## src/rtl/dmem_access_arbiter.sv

```systemverilog
// Two-port doubleword arbiter onto a byte-wide data RAM. Each granted access
// is serialised into 8 little-endian byte beats and completes with a one-cycle ack.
module dmem_access_arbiter #(
    parameter int MEM_BYTES = 64,
    parameter int ADDR_W    = 6
) (
    input  logic              clk,
    input  logic              reset,
    input  logic              req_0,
    input  logic              we_0,
    input  logic [63:0]       addr_0,
    input  logic [63:0]       wdata_0,
    input  logic              req_1,
    input  logic              we_1,
    input  logic [63:0]       addr_1,
    input  logic [63:0]       wdata_1,
    output logic              ack_0,
    output logic              ack_1,
    output logic [63:0]       rdata,
    output logic              err,
    output logic              stall_0,
    output logic              busy,
    output logic [ADDR_W-1:0] mem_addr,
    output logic [7:0]        mem_wdata,
    output logic              mem_we,
    input  logic [7:0]        mem_rdata
);

    localparam logic [1:0] ST_IDLE = 2'd0;
    localparam logic [1:0] ST_XFER = 2'd1;
    localparam logic [1:0] ST_DONE = 2'd2;

    logic [1:0]        state_reg;
    logic [2:0]        beat_reg;
    logic              grant_reg;
    logic              last_grant_reg;
    logic              we_reg;
    logic [ADDR_W-1:0] addr_reg;
    logic [63:0]       wdata_reg;
    logic [63:0]       rdata_reg;
    logic              err_reg;

    logic              in_xfer;
    logic              in_done;
    logic              grant_valid;
    logic              grant_sel;
    logic              sel_we;
    logic [63:0]       sel_addr;
    logic [63:0]       sel_wdata;
    logic              sel_fault;
    logic [7:0]        lane_hit;
    logic [7:0]        wbyte [8];
    logic [63:0]       rdata_next;

    assign in_xfer = (state_reg == ST_XFER);
    assign in_done = (state_reg == ST_DONE);

    // Round robin: on a tie the port that was not granted last time wins.
    always_comb begin
        grant_valid = req_0 | req_1;
        grant_sel   = 1'b0;
        if (req_0 && req_1) begin
            grant_sel = ~last_grant_reg;
        end else if (req_1) begin
            grant_sel = 1'b1;
        end
    end

    always_comb begin
        sel_we    = we_0;
        sel_addr  = addr_0;
        sel_wdata = wdata_0;
        if (grant_sel) begin
            sel_we    = we_1;
            sel_addr  = addr_1;
            sel_wdata = wdata_1;
        end
    end

    assign sel_fault = (sel_addr[2:0] != 3'd0) || (sel_addr >= 64'(MEM_BYTES));

    // Per-byte lanes: write byte selection and read byte capture by beat index.
    genvar gi;
    generate
        for (gi = 0; gi < 8; gi++) begin : g_lane
            assign lane_hit[gi] = (beat_reg == 3'(gi));
            assign wbyte[gi]    = wdata_reg[8*gi +: 8];
            assign rdata_next[8*gi +: 8] = (!we_reg && lane_hit[gi]) ? mem_rdata
                                                                     : rdata_reg[8*gi +: 8];
        end
    endgenerate

    always_ff @(posedge clk or posedge reset) begin
        if (reset) begin
            state_reg      <= ST_IDLE;
            beat_reg       <= 3'd0;
            grant_reg      <= 1'b0;
            last_grant_reg <= 1'b1;
            we_reg         <= 1'b0;
            addr_reg       <= '0;
            wdata_reg      <= 64'd0;
            rdata_reg      <= 64'd0;
            err_reg        <= 1'b0;
        end else begin
            case (state_reg)
                ST_IDLE: begin
                    if (grant_valid) begin
                        grant_reg      <= grant_sel;
                        last_grant_reg <= grant_sel;
                        we_reg         <= sel_we;
                        addr_reg       <= sel_addr[ADDR_W-1:0];
                        wdata_reg      <= sel_wdata;
                        rdata_reg      <= 64'd0;
                        err_reg        <= sel_fault;
                        beat_reg       <= 3'd0;
                        state_reg      <= sel_fault ? ST_DONE : ST_XFER;
                    end
                end
                ST_XFER: begin
                    rdata_reg <= rdata_next;
                    beat_reg  <= beat_reg + 3'd1;
                    if (beat_reg == 3'd7) begin
                        state_reg <= ST_DONE;
                    end
                end
                ST_DONE: begin
                    state_reg <= ST_IDLE;
                end
                default: begin
                    state_reg <= ST_IDLE;
                end
            endcase
        end
    end

    // Outputs decode from registered state so an async reset clears them at once.
    assign ack_0     = in_done & ~grant_reg;
    assign ack_1     = in_done & grant_reg;
    assign rdata     = in_done ? rdata_reg : 64'd0;
    assign err       = in_done & err_reg;
    assign stall_0   = req_0 & ~ack_0;
    assign busy      = in_xfer | in_done;
    assign mem_addr  = in_xfer ? (addr_reg + ADDR_W'(beat_reg)) : '0;
    assign mem_we    = in_xfer & we_reg;
    assign mem_wdata = (in_xfer && we_reg) ? wbyte[beat_reg] : 8'd0;

endmodule

```

## config.mk

```make
export PLATFORM = ihp-sg13g2
export DESIGN_NAME = dmem_access_arbiter
export DESIGN_NICKNAME = d
export VERILOG_FILES = /design/src/rtl/dmem_access_arbiter.sv
export SDC_FILE = /design/constraint.sdc
export NUM_CORES = 1
export LEC_CHECK = 0
export ABC_AREA = 1
export BUFFER_PORTS_ARGS = -buffer_cell sg13g2_buf_2
export CORE_MARGIN = 30
export CORE_UTILIZATION = 50
export CTS_CLUSTER_DIAMETER = 30
export CTS_CLUSTER_SIZE = 7
export DETAILED_ROUTE_END_ITERATION = 16
export PLACE_DENSITY = 0.82
export SYNTH_ARGS = -nofsm -noshare
export SYNTH_HDL_FRONTEND = slang
export SYNTH_SLANG_ARGS = --single-unit
```

## constraint.sdc

```tcl
create_clock -name clk -period 3.8 [get_ports clk]
set_input_delay 0.19 -clock clk [delete_from_list [all_inputs] [get_ports clk]]
set_output_delay 0.19 -clock clk [all_outputs]
set_load 0.01 [all_outputs]
```

==> impl_metrics.py, run 1 <==
metrics = {
    "route": {
        "first_iter_violations": 490,
        "wire_per_inst_um": 30.4,
        "drtPass1Iterations": 5,
        "drt-vias-per-instance": 5.63,
        "postRouteAntennaNets": 0,
        "drc": 0,
        "wirelength_mm": 45.1,
        "dr_total_vias": 8366,
    },
    "final_layout": {
        "drive_above_1_share": 0.297,
        "nNetsFinal": 1742,
        "n_antenna_cell": 0,
        "final_area_um2": 19400,
        "post-route-util": 0.697,
        "synthToLayoutAreaGrowth_pct": 37.9,
    },
    "logic_synthesis": {
        "ys_ff_latch": 143,
        "ys_top_cells_by_area": "dfrbpq_1, nand2_1, nor2_1",
        "ys_seq_area_frac": 0.497,
        "syn_inst": 992,
        "syn-cell-area_um2": 14100,
        "yosysTopAreaCell": "dfrbpq_1",
        "syn_area_per_cell_um2": 14.2,
        "netlist.area_leader.share": 0.497,
        "syn_nets": 1262,
        "ys_warn_count": 1,
        "yosysUniqueCellTypes": 29,
    },
    "clock_tree": {
        "clock-sinks": 143,
        "clockBufferDepth": 3,
        "clk_pin_slew_ns": 0.03,
        "numCtsBuffers": 49,
        "cts_root_buffer": "buf_8",
        "cts.htree.levels": 5,
        "cts_tree": "done",
        "clkLatencyLatePin_ns": 0.37,
        "cts_resized": 0,
    },
    "worst_setup_path": {
        "worstPathMaxFanout": 8,
        "required_ns": 3.61,
        "criticalPathCategory": "reg -> out",
        "arrival_ns": 1.84,
        "crit_path_end_kind": "output pin",
        "start_kind": "flop",
    },
    "global_routing": {
        "antenna_found_initial": 0,
        "grt_pass1_wl_mm": 64.6,
        "grt_max_degree": 17,
        "grt_pass1_vias": 8336,
        "grt_usage": 0.113,
        "globalRoute.totalOverflow": 0,
    },
    "sta": {
        "rsz0062_at_grt": "no",
        "slew_headroom": 0.891,
        "hold_viol": 0,
        "slew_viol_final": 0,
        "setup_ws_ns": 1.77,
        "min_period_over_period": 0.535,
        "setup_viol": 0,
        "drv_fanout": 1,
        "period_minus_slack_ns": 2.03,
        "clock.fmax_ghz": 0.492,
        "worst_pin_slew_ns": 0.274,
        "clock_skew_ns": 0.00560,
        "tns_ns": 0,
    },
    "die": {
        "start_util": 0.506,
        "num_rows": 44,
        "dieArea_um2": 51900,
        "taps": 0,
        "die_w_um": 228,
        "ios": 354,
        "coreArea_um2": 27900,
        "die_h_um": 228,
    },
    "status": {
        "outcome": "finished with violations",
        "failed_checks": "max-fanout violations",
    },
    "place": {
        "io_buffers": 353,
        "place_congestion": 0.611,
        "pre_cts_ws_ns": 2.04,
        "dpl.hpwl_mm": 37.1,
        "dpl_cell_area_um2": 17200,
    },
    "power": {
        "ir_drop_uv": 9140,
        "p_per_area_nw_per_um2": 237,
        "leakage_nw": 676,
    },
    "min_path": {
        "hold_class": "in -> reg",
    },
    "job": {
        "cap_violations": 0,
    },
}
-- per-stage QoR --
step,cells,hold WS [ns],total power [mW]
final,1485,0.00912,4.60
after detailed placement,1385,0.280,2.78
after CTS,1479,0.0000299,4.59
after global placement,1385,0.276,2.77
after global routing,1485,0.000971,4.74
after floorplan,992,0.265,2.61
-- where the power goes --
part	switching [mW]	total (mW)	internal, mW
Combinational	0.259	0.473	0.214
Clock	0.537	1.80	1.26
Sequential	0.0776	2.33	2.25
Total	0.874	4.60	3.72
-- cell families after synthesis --
family | after synthesis | share of synthesized area
AO/OA/AOI/OAI | 204 | 0.144
XOR/XNOR | 1 | 0.00103
buffers and inverters | 182 | 0.104
flip-flops | 143 | 0.497
AND/OR/NAND/NOR | 462 | 0.254
-- path summary, 6_finish.rpt --
| kind | slack (ns) | from | cells past startpoint | end |
|---|---|---|---|---|
| min reg2reg | 0.29 | rdata_reg[27] | 2 | rdata_reg[27] |
| min | 0.009 | wdata_0[45] | 3 | wdata_reg[45] |
| max | 1.77 | beat_reg[0] | 8 | mem_wdata[7] |
| min in group asynchronous | 0.10 | reset | 2 | rdata_reg[53] |
| max reg2reg | 2.01 | state_reg[0] | 10 | wdata_reg[36] |
| max in group asynchronous | 2.67 | reset | 6 | wdata_reg[4] |
-- worst max-delay path: stages, from the launching register on --
cell and delay (ns):
dfrbpq_1 0.18, buf_1 0.13, nor2_1 0.24, buf_1 0.22
buf_1 0.21, a22oi_1 0.12, and2_1 0.10, a221oi_1 0.14
buf_2 0.14
-- cell usage in the layout (no fill, tap or decap), drive strengths merged, types with 9 or more instances in the layout --
cell type    count
buf            494
nand2          228
nor2           158
inv            145
dfrbpq         143
o21ai          111
a22oi           59
nand3           39
dlygate4sd3     36
a21oi           24
nor2b           18
a221oi           9
-- metal layers --
metal / track usage / wire length (um)
Metal5: 0 / 0
Metal4: 0.00110 / 1710
Metal3: 0.180 / 20100
Metal2: 0.283 / 23300
-- synth_stat cells, drive strengths merged --
library cell	count
and2	6
nand2	228
a22oi	59
nor2	158
a21oi	24
o21ai	111
nand3	39
a221oi	9
nor2b	18
nor3	6
nand2b	4
dfrbpq	143
nand4	2
xor2	1
a21o	1
buf	52
and3	1
inv	130
-- timing repair --
item | in CTS | in global routing
setup buffers | 0 | 0
endpoints found under the hold margin | 30 | 6
hold buffers | 30 | 6
-- area by class of cell --
cell class                      instances  area [um^2]
Fill cell                            1326         8440
Sequential cell                       143         7010
Multi-Input combinational cell        667         5620
Timing Repair Buffer                  481         4460
Clock buffer                           49         1500
Inverter                              130          757
Clock inverter                         15         81.6
(Power assumes the default switching activity.)
==> run 2, diff against run 1 <==
- CORE_UTILIZATION: 50 -> 45
- PLACE_DENSITY: 0.82 -> 0.78
- clock period: 3.8 -> 1.63 ns (I/O delays scaled with it)
==> run 2 against run 1 <==
Against the previous run:
- the run still ends with max-fanout violations unresolved
- routed wire length grew 23%
- final area grew 11%
- core utilization grew 0.69 points
- setup slack lost 1.7 ns
- critical path depth is the same
- cell count grew 9.6%
- clock power grew 140%
- total power grew 140%
- global-route usage grew 1.7 points
- register-to-register slack lost 1.9 ns
- critical endpoint is now wdata_reg[35]
==> impl_metrics.py, run 2 (synthesis results as in run 1) <==
metrics = {
    "place": {
        "io_buffers": 353,
        "dpl.hpwl_mm": 38.1,
        "numPlacedInstances": 1400,
        "place_congestion": 0.625,
        "pre_cts_ws_ns": 0.214,
        "dpl_cell_area_um2": 17400,
    },
    "die": {
        "coreArea_um2": 30700,
        "start_util": 0.459,
        "num_rows": 46,
        "ios": 354,
        "die_h_um": 237,
        "die_w_um": 237,
        "dieArea_um2": 56100,
        "taps": 0,
    },
    "sta": {
        "slew_headroom": 0.891,
        "clock_skew_ns": 0.0106,
        "slew_viol_final": 0,
        "clock.fmax_ghz": 0.645,
        "period_minus_slack_ns": 1.55,
        "min_period_over_period": 0.951,
        "setup_ws_ns": 0.0796,
        "setup_viol": 0,
        "hold_viol": 0,
        "worst_pin_slew_ns": 0.272,
        "hold_ws_ns": 0.0260,
        "drv_fanout": 1,
    },
    "clock_tree": {
        "cts.htree.levels": 5,
        "clkLatencyLatePin_ns": 0.37,
        "numCtsBuffers": 49,
        "clk_pin_slew_ns": 0.03,
        "clockBufferDepth": 3,
        "clock-sinks": 143,
        "cts_tree": "done",
        "cts_root_buffer": "buf_8",
    },
    "power": {
        "power_mw": 11.2,
        "ir_drop_uv": 8930,
        "leakage_nw": 779,
        "p_per_area_nw_per_um2": 516,
    },
    "route": {
        "postRouteAntennaNets": 0,
        "wirelength_mm": 55.7,
        "drt-vias-per-instance": 6.02,
        "first_iter_violations": 852,
        "drtPass1Iterations": 5,
        "wire_per_inst_um": 34.2,
        "drc": 0,
        "dr_total_vias": 9799,
    },
    "global_routing": {
        "grt_pass1_vias": 9565,
        "use_metal3": 0.189,
        "globalRoute.totalOverflow": 0,
        "grt_max_degree": 17,
        "grt_pass1_wl_mm": 78.8,
        "antenna_found_initial": 0,
        "grt_use_metal2": 0.325,
        "busiest_layer": "Metal2",
        "grt_usage": 0.131,
        "metal4_usage": 0.0263,
    },
    "worst_setup_path": {
        "worstPathMaxFanout": 7,
        "cpPeakStageDelay_ns": 0.37,
        "start_kind": "flop",
        "criticalPathCategory": "reg -> reg",
        "crit_buf_inv": 3,
        "cpMaxStageDelayCell": "dlygate4sd3_1",
        "crit_chain": "nor2_1, nand2_2, nor2_2, buf_8, buf_4, nand2_1, nand3_1, dlygate4sd3_1",
        "required_ns": 1.88,
        "critical_path.top_delay_family": "simple AND/OR/NAND/NOR gates",
        "arrival_ns": 1.80,
        "crit_path_end_kind": "flop",
    },
    "final_layout": {
        "synthToLayoutAreaGrowth_pct": 53.5,
        "nNetsFinal": 1884,
        "final_common_cell": "buf_2",
        "drive_above_1_share": 0.294,
        "n_antenna_cell": 0,
        "final_area_um2": 21600,
        "instances_no_fill": 1627,
        "final_cell_mix": "buf_2, nand2_1, nor2_1",
    },
    "status": {
        "failed_checks": "max-fanout violations",
        "outcome": "finished with violations",
    },
    "job": {
        "cap_violations": 0,
    },
    "min_path": {
        "hold_class": "in -> reg",
    },
}
## run 2: cell count changes in the layout (fill, tap and decap cells not counted), sizes merged
| cell | delta |
|---|---|
| buf | +31 |
| dlygate4sd3 | +111 |
## run 2: worst register-to-register path: stages, from the launching register on
cell           delay, ns
dfrbpq_1            0.22
nor2_1              0.13
nand2_2             0.21
nor2_2              0.13
buf_8               0.11
buf_4               0.11
nand2_1             0.10
nand3_1             0.06
dlygate4sd3_1       0.37
## run 2: repair_timing
item                       CTS  global route
setup buffers                2            14
pin swaps                    3             6
setup endpoints to repair   11            37
hold endpoints to repair    78             0
cloned                       0             0
resized for setup            4            17
hold buffers               147             0
## run 2: metal layers
metal | up-vias | routed length [um]
Metal5 | - | 107
Metal2 | 4567 | 27100
Metal3 | 653 | 22700
Metal1 | 4569 | -
Metal4 | 10 | 5700
## run 2: area by class of cell
class                   instances  area [um^2]
clock buffers                  49         1500
clock inverters                15         81.6
fillers                      1338         9090
inverters                     130          758
multi-input cells             667         5650
flip-flops and latches        143         7010
repair buffers                623         6620
## run 2: final timing paths
kind / startpoint / endpoint / slack, ns / cells after the start
hold / removal: addr_1[2] / addr_reg[2] / 0.03 / 5
max in group asynchronous: reset / wdata_reg[15] / 1.06 / 5
setup / recovery: state_reg[1] / wdata_reg[35] / 0.08 / 8
hold reg to reg: rdata_reg[30] / rdata_reg[30] / 0.29 / 2
setup reg to reg: state_reg[1] / wdata_reg[35] / 0.08 / 8
min in group asynchronous: reset / rdata_reg[54] / 0.15 / 3
## run 2: metrics by stage
stage          TNS [ns]   util
6_report              0  0.704
5_1_grt        -0.00937  0.704
4_1_cts               0  0.699
3_5_place_dp          0  0.567
3_3_place_gp          0  0.567
2_1_floorplan         0      -
## run 2: where the power goes
group,total (mW),internal (mW),switching [mW]
sequential,5.46,5.25,0.214
combinational,1.45,0.699,0.752
clock,4.25,2.94,1.32
total,11.2,8.88,2.28
==> run 3, diff against run 2 <==
- ABC_AREA: 1 -> not set
- GPL_ROUTABILITY_DRIVEN: not set -> 0
==> run 3 against run 2 <==
Against the previous run:
- the flow still finishes with violations (max-fanout violations)
- clock power is 2% lower
- combinational power shrank 4%
- core utilization fell by 4.6 points
- critical path type is now reg -> out
- largest power group unchanged
==> impl_metrics.py, run 3 <==
metrics = {
    "route": {
        "drtPass1Iterations": 5,
        "first_iter_violations": 318,
        "drc": 0,
        "drt-vias-per-instance": 5.82,
        "wl_metal2_mm": 20.3,
        "wirelength_mm": 41.2,
        "dr_total_vias": 6801,
        "wl_metal4_um": 938,
        "metal3_length_mm": 19.9,
        "postRouteAntennaNets": 0,
        "wire_per_inst_um": 35.3,
    },
    "place": {
        "dpl.hpwl_mm": 32.6,
        "io_buffers": 353,
    },
    "final_layout": {
        "n_antenna_cell": 0,
        "final_cell_mix": "buf_2, mux2_1, dfrbpq_1",
        "post-route-util": 0.658,
        "final_common_cell": "buf_2",
        "synthToLayoutAreaGrowth_pct": 43.1,
        "nNetsFinal": 1425,
        "drive_above_1_share": 0.372,
    },
    "global_routing": {
        "antenna_found_initial": 0,
        "grt_pass1_vias": 7231,
        "grt_use_metal2": 0.223,
        "globalRoute.totalOverflow": 0,
        "grt_max_degree": 17,
        "grt_pass1_wl_mm": 57.4,
        "grt_usage": 0.0944,
        "use_metal3": 0.161,
        "metal4_usage": 0.000314,
        "busiest_layer": "Metal2",
    },
    "job": {
        "cap_violations": 0,
    },
    "logic_synthesis": {
        "ys_top_cells_by_area": "dfrbpq_1, mux2_1, and2_1",
        "syn_area_per_cell_um2": 21.8,
        "synth.most_common_cell": "mux2_1",
        "synth.top_cells.by_count": "mux2_1, dfrbpq_1, and2_1, buf_2, nor4_1",
        "ys_ff_latch": 143,
        "syn_inst": 649,
        "ys_warn_count": 1,
        "synth_top_flop_cell": "dfrbpq_1",
        "ys_seq_area_frac": 0.495,
        "syn_nets": 919,
        "netlist.area_leader.share": 0.495,
        "yosysTopAreaCell": "dfrbpq_1",
        "syn-cell-area_um2": 14200,
        "yosysUniqueCellTypes": 34,
    },
    "die": {
        "ios": 354,
        "taps": 0,
        "die_w_um": 237,
        "dieArea_um2": 56400,
        "coreArea_um2": 30800,
        "die_h_um": 237,
        "num_rows": 46,
        "start_util": 0.460,
    },
    "sta": {
        "min_period_over_period": 0.958,
        "setup_viol": 0,
        "rsz0062_at_grt": "yes",
        "hold_viol": 0,
        "clock_skew_ns": 0.00424,
        "slew_viol_final": 0,
        "slew_headroom": 0.794,
        "tns_ns": 0,
        "drv_fanout": 1,
        "worst_pin_slew_ns": 0.517,
        "clock.fmax_ghz": 0.640,
        "period_minus_slack_ns": 1.56,
    },
    "clock_tree": {
        "clock-sinks": 143,
        "cts_root_buffer": "buf_8",
        "numCtsBuffers": 49,
        "cts_tree": "done",
        "clkLatencyLatePin_ns": 0.36,
        "cts.htree.levels": 5,
        "clk_pin_slew_ns": 0.03,
        "clockBufferDepth": 3,
    },
    "worst_setup_path": {
        "required_ns": 1.55,
        "cpMaxStageDelayCell": "dfrbpq_1",
        "crit_chain": "buf_4, a22oi_1, o21ai_1, o21ai_1, buf_2, or3_1, a21oi_1, buf_2",
        "crit_path_end_kind": "output pin",
        "arrival_ns": 1.48,
        "criticalPathCategory": "reg -> out",
        "ff2ff_setup_slack_ns": 0.08,
        "reg2reg_from": "last_grant_reg",
        "worstPathMaxFanout": 7,
        "start_kind": "flop",
        "cpPeakStageDelay_ns": 0.22,
        "reg2reg_depth": 8,
        "rr_endpoint": "wdata_reg[56]",
    },
    "min_path": {
        "hold_depth": 3,
        "hold_end": "wdata_reg[25]",
        "hold_class": "in -> reg",
        "hp-start": "wdata_1[25]",
    },
    "power": {
        "p_per_area_nw_per_um2": 542,
        "leakage_nw": 864,
        "ir_drop_uv": 14400,
    },
    "status": {
        "failed_checks": "max-fanout violations",
        "outcome": "finished with violations",
    },
}
==> run 3: cell count changes after synthesis, moves of 27 or more <==
cell,change
o21ai_1,-98
nor2_1,-139
nand2_1,-189
nor4_1,+27
nand3_1,-37
and2_1,+69
a22oi_1,-57
inv_1,-109
mux2_1,+207
==> run 3: worst max-delay path by stage <==
stage | startpoint | end | slack [ns] | cells after the start
3_3_place_gp | state_reg[0] | wdata_reg[15] | 0.28 | 4
2_1_floorplan | reset | addr_reg[0] | 0.09 | 1
4_1_cts | beat_reg[1] | mem_addr[5] | 0.003 | 7
3_5_place_dp | state_reg[0] | rdata_reg[47] | 0.24 | 6
6_report | beat_reg[1] | mem_addr[5] | 0.07 | 8
5_1_grt | beat_reg[2] | mem_addr[5] | -0.04 | 7
==> run 3: metal layers <==
layer	up-vias	part of all wire
Metal1	3472	-
Metal2	3187	0.49
Metal3	138	0.48
Metal4	4	0.023
Metal5	-	0.0012
==> run 3: area by class of cell <==
cell class | instances | area (um^2)
Clock buffer | 49 | 1500
Clock inverter | 15 | 81.6
Fill cell | 1340 | 10500
Inverter | 7 | 45.4
Multi-Input combinational cell | 441 | 6480
Sequential cell | 143 | 7010
Timing Repair Buffer | 513 | 5150
==> run 3: where the power goes <==
part	switching (mW)	internal, mW	total (mW)
Combinational	0.483	0.908	1.39
Clock	1.25	2.93	4.18
Sequential	0.165	5.24	5.41
==> run 3: critical path, delay by kind of cell, from the launching register on <==
kind            cells  cell delay, ns
compound gates      4            0.37
buf+inv             3            0.37
flops               1            0.22
simple gates        1            0.15
==> run 3: through the flow <==
stage	cells	hold WS [ns]	power, mW	instance area (um^2)	setup slack [ns]
6_report	1168	0.0127	11.0	20300	0.0682
4_1_cts	1158	0.00000835	11.0	20100	0.00271
5_1_grt	1168	0.00441	11.3	20300	-0.0350
3_3_place_gp	1027	0.303	6.65	17400	0.280
2_1_floorplan	649	0.236	6.26	14200	0.0948
3_5_place_dp	1027	0.305	6.68	17400	0.243
==> run 3: logic make-up (layout without fill, tap and decap cells) <==
| group | count (synthesis) | count (layout) | synth area share |
|---|---|---|---|
| AND/OR/NAND/NOR | 177 | 177 | 0.118 |
| buffers and inverters | 65 | 584 | 0.0486 |
| multiplexers | 223 | 223 | 0.308 |
| flip-flops | 143 | 143 | 0.495 |
| XOR/XNOR | 6 | 6 | 0.00615 |
| AO/OA/AOI/OAI | 35 | 35 | 0.0240 |
==> run 3: timing repair <==
item	in CTS	in global routing
hold buffers	67	9
resized for setup	3	9
setup buffers	0	1
setup endpoints to repair	4	47
hold endpoints to repair	37	6
